===== config.mk =====
export PLATFORM = asap7
export DESIGN_NAME = sync_arith_unit_12_core
export DESIGN_NICKNAME = d
export VERILOG_FILES = /design/src/rtl/sync_arith_pkg.sv /design/src/rtl/sync_arith_addsub.sv /design/src/rtl/sync_arith_unit_12_core.sv
export SDC_FILE = /design/constraint.sdc
export NUM_CORES = 1
export LEC_CHECK = 0
export BUFFER_PORTS_ARGS = -buffer_cell BUFx2_ASAP7_75t_R
export CAP_MARGIN = 20
export CORE_ASPECT_RATIO = 0.8
export CORE_MARGIN = 1.5
export CORE_UTILIZATION = 40
export CORNER = WC
export CTS_CLUSTER_DIAMETER = 30
export DETAILED_ROUTE_END_ITERATION = 8
export PLACE_DENSITY = 0.66
export SLEW_MARGIN = 20
export SYNTH_ARGS = -nofsm -noshare
export SYNTH_HDL_FRONTEND = slang
export SYNTH_SLANG_ARGS = --single-unit

===== constraint.sdc =====
# times in ps, capacitances in fF
create_clock -name i_clk -period 1308 [get_ports i_clk]
set_clock_uncertainty 5 [all_clocks]
set_input_delay 261.6 -clock i_clk [delete_from_list [all_inputs] [get_ports i_clk]]
set_output_delay 261.6 -clock i_clk [all_outputs]
set_load 2 [all_outputs]

===== src/rtl/sync_arith_pkg.sv =====
// sync_arith_pkg: shared op encodings and status bit positions for the arithmetic unit.
package sync_arith_pkg;
    typedef enum logic [1:0] {
        OP_ADD = 2'd0,
        OP_SUB = 2'd1,
        OP_ABS = 2'd2,
        OP_CMP = 2'd3
    } op_e;

    localparam int ST_NEG  = 0;
    localparam int ST_ZERO = 1;
    localparam int ST_OVF  = 2;
    localparam int ST_ERR  = 3;
    localparam int ST_W    = 4;
endpackage


===== src/rtl/sync_arith_addsub.sv =====
// sync_arith_addsub: combinational BITS-wide adder/subtractor with carry-out and signed overflow.
module sync_arith_addsub #(
    parameter int BITS = 32
) (
    input  logic [BITS-1:0] a_i,
    input  logic [BITS-1:0] b_i,
    input  logic            sub_i,
    output logic [BITS-1:0] sum_o,
    output logic            carry_o,
    output logic            ovf_o
);
    logic [BITS-1:0] b_eff;

    assign b_eff            = sub_i ? ~b_i : b_i;
    assign {carry_o, sum_o} = {1'b0, a_i} + {1'b0, b_eff} + {{BITS{1'b0}}, sub_i};
    // Overflow when both addends agree in sign but the sum does not.
    assign ovf_o            = (a_i[BITS-1] == b_eff[BITS-1]) && (sum_o[BITS-1] != a_i[BITS-1]);
endmodule


===== src/rtl/sync_arith_unit_12_core.sv =====
// sync_arith_unit_12_core: registered signed ADD/SUB/ABS/CMP with {ERR,OVF,ZERO,NEG} status.
// Optional build macro SYNC_ARITH_SAT_EN saturates ADD/SUB/ABS results on overflow.
module sync_arith_unit_12_core
    import sync_arith_pkg::*;
#(
    parameter int BITS = 32
) (
    input  logic            i_clk,
    input  logic            i_reset,
    input  logic [BITS-1:0] i_arg_A,
    input  logic [BITS-1:0] i_arg_B,
    input  logic [1:0]      i_op,
    output logic [BITS-1:0] o_result,
    output logic [ST_W-1:0] o_status
);
    op_e             op;
    logic [BITS-1:0] as_a, as_b, as_sum, raw, res;
    logic            as_sub, as_carry, as_ovf, neg_a, err, ovf, lt;
    logic [BITS-1:0] result_d, result_q;
    logic [ST_W-1:0] status_d, status_q;

    assign op     = op_e'(i_op);
    assign neg_a  = i_arg_A[BITS-1];
    // ABS shares the subtractor as 0 - A; CMP shares it as A - B.
    assign as_a   = (op == OP_ABS) ? '0 : i_arg_A;
    assign as_b   = (op == OP_ABS) ? i_arg_A : i_arg_B;
    assign as_sub = (op != OP_ADD);

    sync_arith_addsub #(.BITS(BITS)) u_addsub (
        .a_i     (as_a),
        .b_i     (as_b),
        .sub_i   (as_sub),
        .sum_o   (as_sum),
        .carry_o (as_carry),
        .ovf_o   (as_ovf)
    );

`ifdef SYNC_ARITH_SAT_EN
    localparam logic [BITS-1:0] SMAX = {1'b0, {(BITS-1){1'b1}}};
    localparam logic [BITS-1:0] SMIN = {1'b1, {(BITS-1){1'b0}}};
`endif

    always_comb begin
        // Mixed signs decide directly; equal signs reduce to unsigned borrow (no carry out).
        lt  = (i_arg_A[BITS-1] ^ i_arg_B[BITS-1]) ? neg_a : ~as_carry;
        err = (op == OP_ABS) && (|i_arg_B);
        ovf = (op == OP_ABS) ? (neg_a & as_ovf) : (op == OP_CMP) ? 1'b0 : as_ovf;
        raw = (op == OP_CMP) ? {{(BITS-1){1'b0}}, lt} :
              (op == OP_ABS && !neg_a) ? i_arg_A : as_sum;
`ifdef SYNC_ARITH_SAT_EN
        // A wrapped negative result means the true value overflowed upward.
        res = ovf ? (raw[BITS-1] ? SMAX : SMIN) : raw;
`else
        res = raw;
`endif
        result_d           = err ? '0 : res;
        status_d           = '0;
        status_d[ST_ERR]   = err;
        status_d[ST_OVF]   = ~err & ovf;
        status_d[ST_ZERO]  = ~err & (res == '0);
        status_d[ST_NEG]   = ~err & res[BITS-1];
    end

    always_ff @(posedge i_clk or posedge i_reset) begin
        if (i_reset) begin
            result_q <= '0;
            status_q <= '0;
        end else begin
            result_q <= result_d;
            status_q <= status_d;
        end
    end

    assign o_result = result_q;
    assign o_status = status_q;
endmodule


==> flow_summary.yaml, run 1 <==
status:
  outcome: "completed"
die:
  core_area_um2: 333
  num_rows: 60
  boundaryPins: 104
  start_util_pct: 40.8
  fp.dieW_um: 23.6
  die-area_um2: 460
  die_h_um: 19.5
yosys:
  synthSimpleGateAreaFrac_pct: 31.7
  ys_async_sr_fraction_pct: 100
  synth_cell_types: 51
  yosys_warnings: 1
  synth_adder_area_share_pct: 1.35
  yosys.area_share.xor_xnor_pct: 10.1
  synth_top_area_cell: "DFFASRHQNx1"
  synthCells: 1248
  synth_compound_gate_area_share_pct: 36.8
  synth_seq_area_share_pct: 9.76
  synth_comb_area_leader: "compound AO/OA/AOI/OAI gates"
  synth.avg_cell_area_um2: 0.109
  synth_top_area_share_pct: 9.76
  synth_area_um2: 136
  synth_seq_cells: 35
  synthFlopType: "DFFASRHQNx1"
  synthTopCellsByArea: "DFFASRHQNx1 9.8%, AO21x1 8.2%, XNOR2x2 7.1%"
job:
  max_cap_violations: 0
sta:
  min_period_ps: 1085
  finalSetupTns_ps: 0
  setup_viol: 0
  setup_slack_ps: 223
  worst_pin_slew_ps: 226
  slew_viol_final: 0
  timing.fmax_mhz: 922
  rsz0062_at_grt: "no"
  slew_headroom_pct: 29.4
  hold_viol_final: 0
  timing.final.crit_share_pct: 83.0
placement:
  gp_congestion: 0.621
  place_ws_ps: 162
  hpwl_um: 3050
  numPortBuffers: 103
power:
  peakVddDrop_mv: 0.534
  p_per_area_nw_per_um2: 1110
  pwr-share-clk_pct: 10.7
  power.internal_uw: 85.0
  swShare_pct: 45.1
  p_leak_uw: 1.45
  total_power_uw: 157
  combPwrFrac_pct: 73.7
  power_frac_seq_pct: 15.6
  p_sw_uw: 71.0
routing:
  firstDrtPassIters: 4
  drt_first_iter_violations: 400
  drc_errors: 0
  num_vias: 12441
  ant_nets: 0
  post_drt_wl_per_cell_um: 2.72
  vias_per_cell: 8.76
  drt-total-wl_um: 3860
clock_tree:
  cts_made_buffers: 5
  htreeDepth: 2
  root_buffer: "BUFx4"
  cts_buffer_depth: 2
  cts.clk_slew.worst_paths_ps: 32
  cts_setup_buffers: 0
  cts_hold_buf: 0
  cts_tree: "built"
  cts.sinks: 35
  cts-resized-gates: 0
worst_hold_path:
  holdCritPathClass: "in -> async"
critical_path:
  critPathCaptureType: "flop"
  path_class: "in -> reg"
  cp.required_ps: 1354
  critPathLaunchType: "primary input"
  cp.arrival_ps: 1131
  crit_fanout: 32
layout:
  final_common_cell: "AO21x1"
  nets: 1367
  antenna_cells: 0
  mostFrequentLayoutCells: "127 x AO21x1, 112 x INVx1, 111 x BUFx2"
  area_growth_pct: 4.38
  drive_above_1_share_pct: 39.3
grt:
  grt_first_pass_wirelength_um: 5780
  first_global_vias: 10404
  grtUsageTotal_pct: 9.58
  overflow: 0
  grt_start_max_net_pins: 51
## power groups by stage
stage               combinational (uW)  sequential [uW]  clock [uW]
global route                       121             24.7        18.0
global placement                   114             25.0           0
detailed placement                 115             25.0           0
floorplan                         98.3             24.9           0
CTS                                115             24.5        17.1
finish                             116             24.5        16.9
## state kept, by name, summed over array words and instances, names as in the netlist
signal,cells
o_result,31
o_status,4
## worst max-delay path, cell delays in order
cell     delay [ps]
BUFx4            68
INVx3            54
BUFx3            91
AO21x1           53
AO221x1          54
AOI21x1          31
AO221x1          67
AO32x1           63
OR3x1            70
AOI21x1          55
AO211x2          56
AND4x1           44
OA221x2          37
AND5x1           65
AND2x4           35
## kinds of logic after synthesis
| family | after synthesis |
|---|---|
| other | 1 |
| AND/OR/NAND/NOR | 465 |
| buffers and inverters | 224 |
| XOR/XNOR | 85 |
| AO/OA/AOI/OAI | 424 |
| adder cells (fa/ha/maj) | 14 |
| flip-flops | 35 |
## per-stage QoR
| stage | util (%) | instance area, um2 | hold slack, ps | std cells |
|---|---|---|---|---|
| 5_1_grt | 42.6 | 142 | 233 | 1420 |
| 3_5_place_dp | 42.3 | 141 | 321 | 1412 |
| 4_1_cts | 42.6 | 142 | 228 | 1420 |
| 2_1_floorplan | - | 137 | 293 | 1282 |
| 6_report | 42.6 | 142 | 226 | 1420 |
| 3_3_place_gp | 42.3 | 141 | 320 | 1412 |
## cells in the mapped netlist, types with 4 or more instances
| master | number |
|---|---|
| AO222x2 | 4 |
| NAND2x1 | 62 |
| AO22x1 | 13 |
| AND2x2 | 108 |
| OA222x2 | 4 |
| AOI22x1 | 7 |
| DFFASRHQNx1 | 35 |
| AO211x2 | 6 |
| OAI21x1 | 23 |
| OR2x2 | 22 |
| INVx1 | 114 |
| AND5x1 | 10 |
| NAND3x1 | 4 |
| AND3x1 | 55 |
| AO32x1 | 8 |
| NOR2x1 | 60 |
| BUFx2 | 83 |
| AND4x1 | 21 |
| AO33x2 | 4 |
| NOR3x1 | 5 |
| XNOR2x2 | 60 |
| OA21x2 | 70 |
| AO21x1 | 127 |
| OR5x1 | 12 |
| XNOR2x1 | 6 |
| BUFx3 | 16 |
| OR4x1 | 37 |
| BUFx6f | 5 |
| MAJx2 | 14 |
| AOI211x1 | 16 |
| AO221x1 | 33 |
| AOI21x1 | 36 |
| XOR2x2 | 19 |
| OR3x1 | 63 |
| OA211x2 | 51 |
| AOI221x1 | 6 |
## how the worst max path moves through the flow
stage	startpoint	to	slack, ps	cells after the start
global route	i_op[1]	o_status[1]	210	15
detailed placement	i_op[1]	o_status[1]	162	15
floorplan	i_op[1]	o_status[1]	323	16
global placement	i_op[1]	o_status[1]	161	15
finish	i_op[1]	o_status[1]	223	15
CTS	i_op[1]	o_status[1]	244	15
## final cells by class
class,instances,area [um2]
fill,1782,191
multi-input combinational,988,109
sequential,35,13.3
timing repair buffer,118,8.81
inverter,116,5.16
tap,120,3.50
tie,35,1.53
clock buffer,6,0.714
clock inverter,2,0.175
## layer usage
metal  part of all wire, %  GRT usage [%]  up-vias  wire (um)
M7                       0              0        -          0
M6                       0              0        0          0
M5                     2.2           1.44        0         85
M4                      15           2.75       84        568
M3                      45           17.7     1024       1740
M2                      38           24.9     6765       1460
M1                       -              -     4568          -
No activity file was read; power rests on OpenSTA's default activity.
==> inputs of run 2 (changes only) <==
--- a/config.mk
+++ b/config.mk
@@ -5,6 +5,7 @@
 export SDC_FILE = /design/constraint.sdc
 export NUM_CORES = 1
 export LEC_CHECK = 0
+export ABC_AREA = 1
 export BUFFER_PORTS_ARGS = -buffer_cell BUFx2_ASAP7_75t_R
 export CAP_MARGIN = 20
 export CORE_ASPECT_RATIO = 0.8
@@ -13,7 +14,7 @@
 export CORNER = WC
 export CTS_CLUSTER_DIAMETER = 30
 export DETAILED_ROUTE_END_ITERATION = 8
-export PLACE_DENSITY = 0.66
+export PLACE_DENSITY = 0.69
 export SLEW_MARGIN = 20
 export SYNTH_ARGS = -nofsm -noshare
 export SYNTH_HDL_FRONTEND = slang
==> constraint.sdc (replaced) <==
# times in ps, capacitances in fF
create_clock -name i_clk -period 910 [get_ports i_clk]
set_clock_uncertainty 5 [all_clocks]
set_input_delay 182 -clock i_clk [delete_from_list [all_inputs] [get_ports i_clk]]
set_output_delay 182 -clock i_clk [all_outputs]
set_load 2 [all_outputs]
==> flow_summary.yaml, run 2 <==
status:
  outcome: "completed"
clock_tree:
  root_buffer: "BUFx4"
  cts_tree: "built"
  cts_hold_buf: 0
  htreeDepth: 2
  cts.clk_slew.worst_paths_ps: 30
  cts.sinks: 35
  cts_made_buffers: 5
  cts_setup_buffers: 0
  cts-resized-gates: 0
  cts_buffer_depth: 2
layout:
  mostFrequentLayoutCells: "163 x INVx1, 136 x NOR2x1, 131 x OAI21x1"
  largest_reg_flops: 31
  n_fill_cell: 1415
  antenna_cells: 0
  drive_above_1_share_pct: 26.6
  area_growth_pct: 9.49
  nets: 1193
  multi_input_area_um2: 80.8
  final_cells: 1232
  regArea_um2: 13.3
  final_common_cell: "INVx1"
critical_path:
  crit_fanout: 39
  cp.required_ps: 953
  critPathCaptureType: "flop"
  cp.arrival_ps: 841
  critPathLaunchType: "primary input"
  path_class: "in -> reg"
sta:
  slew_headroom_pct: 30.4
  hold_slack_ps: 149
  timing.fmax_mhz: 1250
  min_period_ps: 799
  slew_viol_final: 0
  hold_viol_final: 0
  rsz0062_at_grt: "no"
  worst_pin_slew_ps: 223
  finalSetupTns_ps: 0
  timing.final.crit_share_pct: 87.8
  setup_viol: 0
power:
  p_sw_uw: 106
  combPwrFrac_pct: 70.8
  pwr-share-clk_pct: 11.5
  power.internal_uw: 108
  swShare_pct: 49.2
  p_leak_uw: 1.11
  power_frac_seq_pct: 17.6
  peakVddDrop_mv: 0.570
  p_per_area_nw_per_um2: 1840
die:
  die-area_um2: 375
  num_rows: 53
  fp.dieW_um: 21.3
  core_area_um2: 261
  start_util_pct: 40.9
  boundaryPins: 104
  die_h_um: 17.6
grt:
  grtUsageTotal_pct: 8.39
  grt_first_pass_wirelength_um: 4030
  overflow: 0
  grt_start_max_net_pins: 40
  first_global_vias: 7406
placement:
  placed_cells: 1224
  hpwl_um: 2350
  numPortBuffers: 103
  gp_congestion: 0.619
yosys:
  synth_cell_types: 32
  synth_area_um2: 107
  synth_top_area_share_pct: 14.3
  ys_async_sr_fraction_pct: 100
  synth_top_area_cell: "OAI21x1"
  yosys_warnings: 1
  synthTopCellsByArea: "OAI21x1 14%, DFFASRHQNx1 12%, AOI21x1 11%"
  yosysMostFrequentCell: "INVx1"
  synth_seq_cells: 35
  synthFlopType: "DFFASRHQNx1"
  synth.avg_cell_area_um2: 0.107
  synthCells: 996
  netlist_top_cells_count: "164 x INVx1, 136 x NOR2x1, 131 x OAI21x1, 120 x NAND2x1, 103 x AOI21x1"
  synth_seq_area_share_pct: 12.4
routing:
  vias_per_cell: 6.84
  route.m3.wl_um: 1060
  ant_nets: 0
  num_vias: 8432
  drt-total-wl_um: 2610
  m2_length_um: 1170
  firstDrtPassIters: 4
  drc_errors: 0
  drt_first_iter_violations: 131
  post_drt_wl_per_cell_um: 2.12
  wl_m4_um: 316
job:
  max_cap_violations: 0
worst_hold_path:
  holdCritPathClass: "in -> async"
-- run 2: changes by cell type after synthesis, sizes merged, moves of 64 or more --
cell,previous run,this run
NAND2,63,154
NOR2,62,151
OAI21,23,131
AND2,110,31
BUF,108,35
AOI21,36,103
AO21,127,49
XNOR2,66,2
-- run 2: cell type report --
| type | instances | area share (%) |
|---|---|---|
| tap | 106 | 2.64 |
| sequential | 35 | 11.3 |
| clock buffer | 8 | 0.798 |
| inverter | 173 | 6.71 |
| tie | 35 | 1.31 |
| timing repair buffer | 123 | 8.09 |
| multi-input combinational | 752 | 69.1 |
-- run 2: cells by family (layout without fill, tap and decap cells) --
family	after synthesis	in the layout	synth area share, %
AOI/OAI and AO/OA	320	320	33.2
xor gates and xnor gates	34	34	5.19
buffers and inverters	208	304	11.9
DFF	35	35	12.4
other	1	35	0.0410
and+or+nand+nor	398	398	37.3
-- run 2: worst max-delay path: stages --
cell and delay (ps):
BUFx3 37, BUFx5 85, OR2x2 61, NAND2x2 23
NOR2x2 27, INVx1 18, NAND2x1 40, NOR2x1 50
NAND2x2 40, NOR2x2 28, NAND3x1 35, NAND2x1 28
AOI21x1 30, OAI21x1 20, OAI21x1 36, NAND3x1 23
NOR2x1 27, NAND2x2 19, NOR2x2 14
-- run 2: routing by layer --
metal	share of wire [%]	global-route usage [%]	up-vias
M1	-	-	3371
M2	45	23.1	4519
M3	41	13.9	487
M4	12	2.53	55
M5	2.2	1.43	0
M6	0	0	0
M7	0	0	-
-- run 2: power by group through the flow --
| stage | Clock [uW] | Sequential, uW | Combinational [uW] |
|---|---|---|---|
| after global placement | 0 | 38.6 | 151 |
| after detailed placement | 0 | 38.7 | 152 |
| final | 24.8 | 37.9 | 152 |
| after CTS | 25.5 | 38.0 | 152 |
| after global routing | 26.6 | 38.3 | 160 |
| after floorplan | 0 | 38.5 | 127 |
-- run 2: through the flow --
stage	cell area, um2	utilization (%)	total power [uW]	setup slack, ps
detailed placement	116	44.4	191	40.0
global placement	116	44.4	190	47.1
CTS	117	44.8	216	124
floorplan	108	-	165	173
finish	117	44.8	215	111
global route	117	44.8	225	89.7
-- run 2: path summary, 6_finish.rpt --
path,from,end,slack (ps)
worst min-delay path,i_reset,o_result[30],149
max in group asynchronous,i_reset,o_result[3],697
min in group i_clk,i_arg_A[30],o_result[30],163
worst max-delay path,i_op[0],o_status[1],111
==> inputs of run 3 (changes only) <==
--- a/config.mk
+++ b/config.mk
@@ -14,8 +14,10 @@
 export CORNER = WC
 export CTS_CLUSTER_DIAMETER = 30
 export DETAILED_ROUTE_END_ITERATION = 8
-export PLACE_DENSITY = 0.69
+export PLACE_DENSITY = 0.68
 export SLEW_MARGIN = 20
 export SYNTH_ARGS = -nofsm -noshare
 export SYNTH_HDL_FRONTEND = slang
+export SYNTH_HIERARCHICAL = 1
+export SYNTH_MINIMUM_KEEP_SIZE = 0
 export SYNTH_SLANG_ARGS = --single-unit
==> flow_summary.yaml, run 3 <==
yosys:
  synth_compound_gate_area_share_pct: 23.1
  synthSimpleGateAreaFrac_pct: 38.0
  yosys.area_share.xor_xnor_pct: 15.2
  synth_top_area_cell: "NOR2x1"
  synthTopCellsByArea: "NOR2x1 15%, DFFASRHQNx1 12%, OAI21x1 11%"
  yosys_warnings: 33
  netlist_top_cells_count: "199 x NOR2x1, 172 x INVx1, 114 x NAND2x1, 104 x OAI21x1, 84 x AOI21x1"
  synth_seq_area_share_pct: 11.7
  synth_seq_cells: 35
  synthCells: 1017
  ys_async_sr_fraction_pct: 100
  synth_cell_types: 38
  synth_comb_area_leader: "simple AND/OR/NAND/NOR gates"
  synth_area_um2: 113
  synth_top_area_share_pct: 15.4
  synth_adder_area_share_pct: 0.297
  yosysMostFrequentCell: "NOR2x1"
  synth.avg_cell_area_um2: 0.111
  synthFlopType: "DFFASRHQNx1"
layout:
  largest_reg_flops: 31
  mostFrequentLayoutCells: "282 x BUFx2, 199 x NOR2x1, 170 x INVx1"
  final_common_cell: "BUFx2"
  area_growth_pct: 21.6
  nets: 1405
  multi_input_area_um2: 86.8
  n_fill_cell: 1536
  regArea_um2: 13.3
  antenna_cells: 0
  drive_above_1_share_pct: 36.6
grt:
  overflow: 0
  first_global_vias: 8329
  gr-usage-m4_pct: 2.08
  grtUsageTotal_pct: 8.37
  grt_use_m2_pct: 20.7
  m3_usage_pct: 16.3
  grt_first_pass_wirelength_um: 4260
  grt_start_max_net_pins: 36
  busiest_layer: "M2"
routing:
  vias_per_cell: 6.19
  post_drt_wl_per_cell_um: 1.90
  drt_first_iter_violations: 94
  drt-total-wl_um: 2740
  num_vias: 8950
  drc_errors: 0
  firstDrtPassIters: 3
  ant_nets: 0
sta:
  setup_slack_ps: 61.5
  slew_viol_final: 0
  timing.final.crit_share_pct: 93.2
  slew_headroom_pct: 32.5
  finalSetupTns_ps: 0
  setup_viol: 0
  hold_viol_final: 0
  timing.fmax_mhz: 1180
  worst_pin_slew_ps: 216
  min_period_ps: 849
  rsz0062_at_grt: "no"
critical_path:
  critPathLaunchType: "primary input"
  critPathCaptureType: "flop"
  cp.required_ps: 951
  path_cells: "BUFx2 -> INVx3 -> NAND2x2 -> BUFx6f -> BUFx6f -> NOR2x1 -> AO21x1 -> XNOR2x2 -> NAND2x1 -> NAND2x2 -> NOR2x2 -> NAND2x2 -> NOR2x1 -> AND2x2 -> NAND2x1 -> NAND2x1 -> XNOR2x1 -> OAI21x1 -> AOI21x1 -> NOR2x1 -> NAND2x1 -> NOR2x1 -> NAND2x2 -> NOR3x2"
  cp_top_family: "simple AND/OR/NAND/NOR gates"
  crit_fanout: 19
  crit_path_top_delay_cell: "XNOR2x2"
  path_class: "in -> reg"
  cp_num_cells: 24
  path_buf_inv: 4
  max_stage_delay_ps: 51
  cp.arrival_ps: 889
die:
  die-area_um2: 393
  num_rows: 55
  core_area_um2: 278
  start_util_pct: 40.6
  boundaryPins: 104
  fp.dieW_um: 21.8
  die_h_um: 18.0
status:
  outcome: "completed"
job:
  max_cap_violations: 0
placement:
  place_ws_ps: -12.9
  hpwl_um: 2520
  gp_congestion: 0.613
  numPortBuffers: 103
clock_tree:
  root_buffer: "BUFx4"
  cts_setup_buffers: 0
  cts-resized-gates: 0
  cts_tree: "built"
  cts_made_buffers: 5
  cts_hold_buf: 0
  cts.clk_slew.worst_paths_ps: 28
  htreeDepth: 2
  cts.sinks: 35
  cts_buffer_depth: 2
power:
  p_per_area_nw_per_um2: 2250
  peakVddDrop_mv: 0.609
  p_leak_uw: 1.37
worst_hold_path:
  holdCritPathClass: "in -> async"
## run 3: layer usage
| metal | up-vias | wire [um] |
|---|---|---|
| M7 | - | 0 |
| M6 | 0 | 0 |
| M5 | 0 | 74 |
| M4 | 67 | 257 |
| M3 | 437 | 1250 |
| M2 | 4741 | 1160 |
| M1 | 3705 | - |
## run 3: worst max path at each step
| stage | start | to | slack, ps |
|---|---|---|---|
| after detailed placement | i_op[0] | o_status[1] | -13 |
| after global placement | i_op[1] | o_status[1] | -4 |
| after CTS | i_op[0] | o_status[1] | 69 |
| after floorplan | i_op[1] | o_status[1] | -29 |
| after global routing | i_op[0] | o_status[1] | 36 |
| final | i_op[0] | o_status[1] | 61 |
## run 3: logic make-up after synthesis
logic type	count (synthesis)
compound gates	234
simple gates	426
fa+ha+maj	2
buf+inv	213
other cells	1
xor+xnor	106
flops	35
## run 3: final cells by class
| type | count | share of cell area, % |
|---|---|---|
| tap | 110 | 2.33 |
| inverter | 179 | 5.85 |
| multi-input combinational | 768 | 63.1 |
| clock buffer | 6 | 0.424 |
| sequential | 35 | 9.66 |
| tie | 35 | 1.11 |
| timing repair buffer | 312 | 17.5 |
## run 3: metrics by stage
stage          util [%]  instances  area, um2  hold slack (ps)  power [uW]
3_3_place_gp       49.2       1439        137              241         290
5_1_grt            49.4       1445        137              154         323
2_1_floorplan         -       1051        115              202         228
3_5_place_dp       49.2       1439        137              240         292
6_report           49.4       1445        137              151         309
4_1_cts            49.4       1445        137              154         310
## run 3: power breakdown
group          switching (uW)  internal (uW)
clock                    9.64           8.58
combinational             139            110
sequential               2.09           38.8
total                     151            157
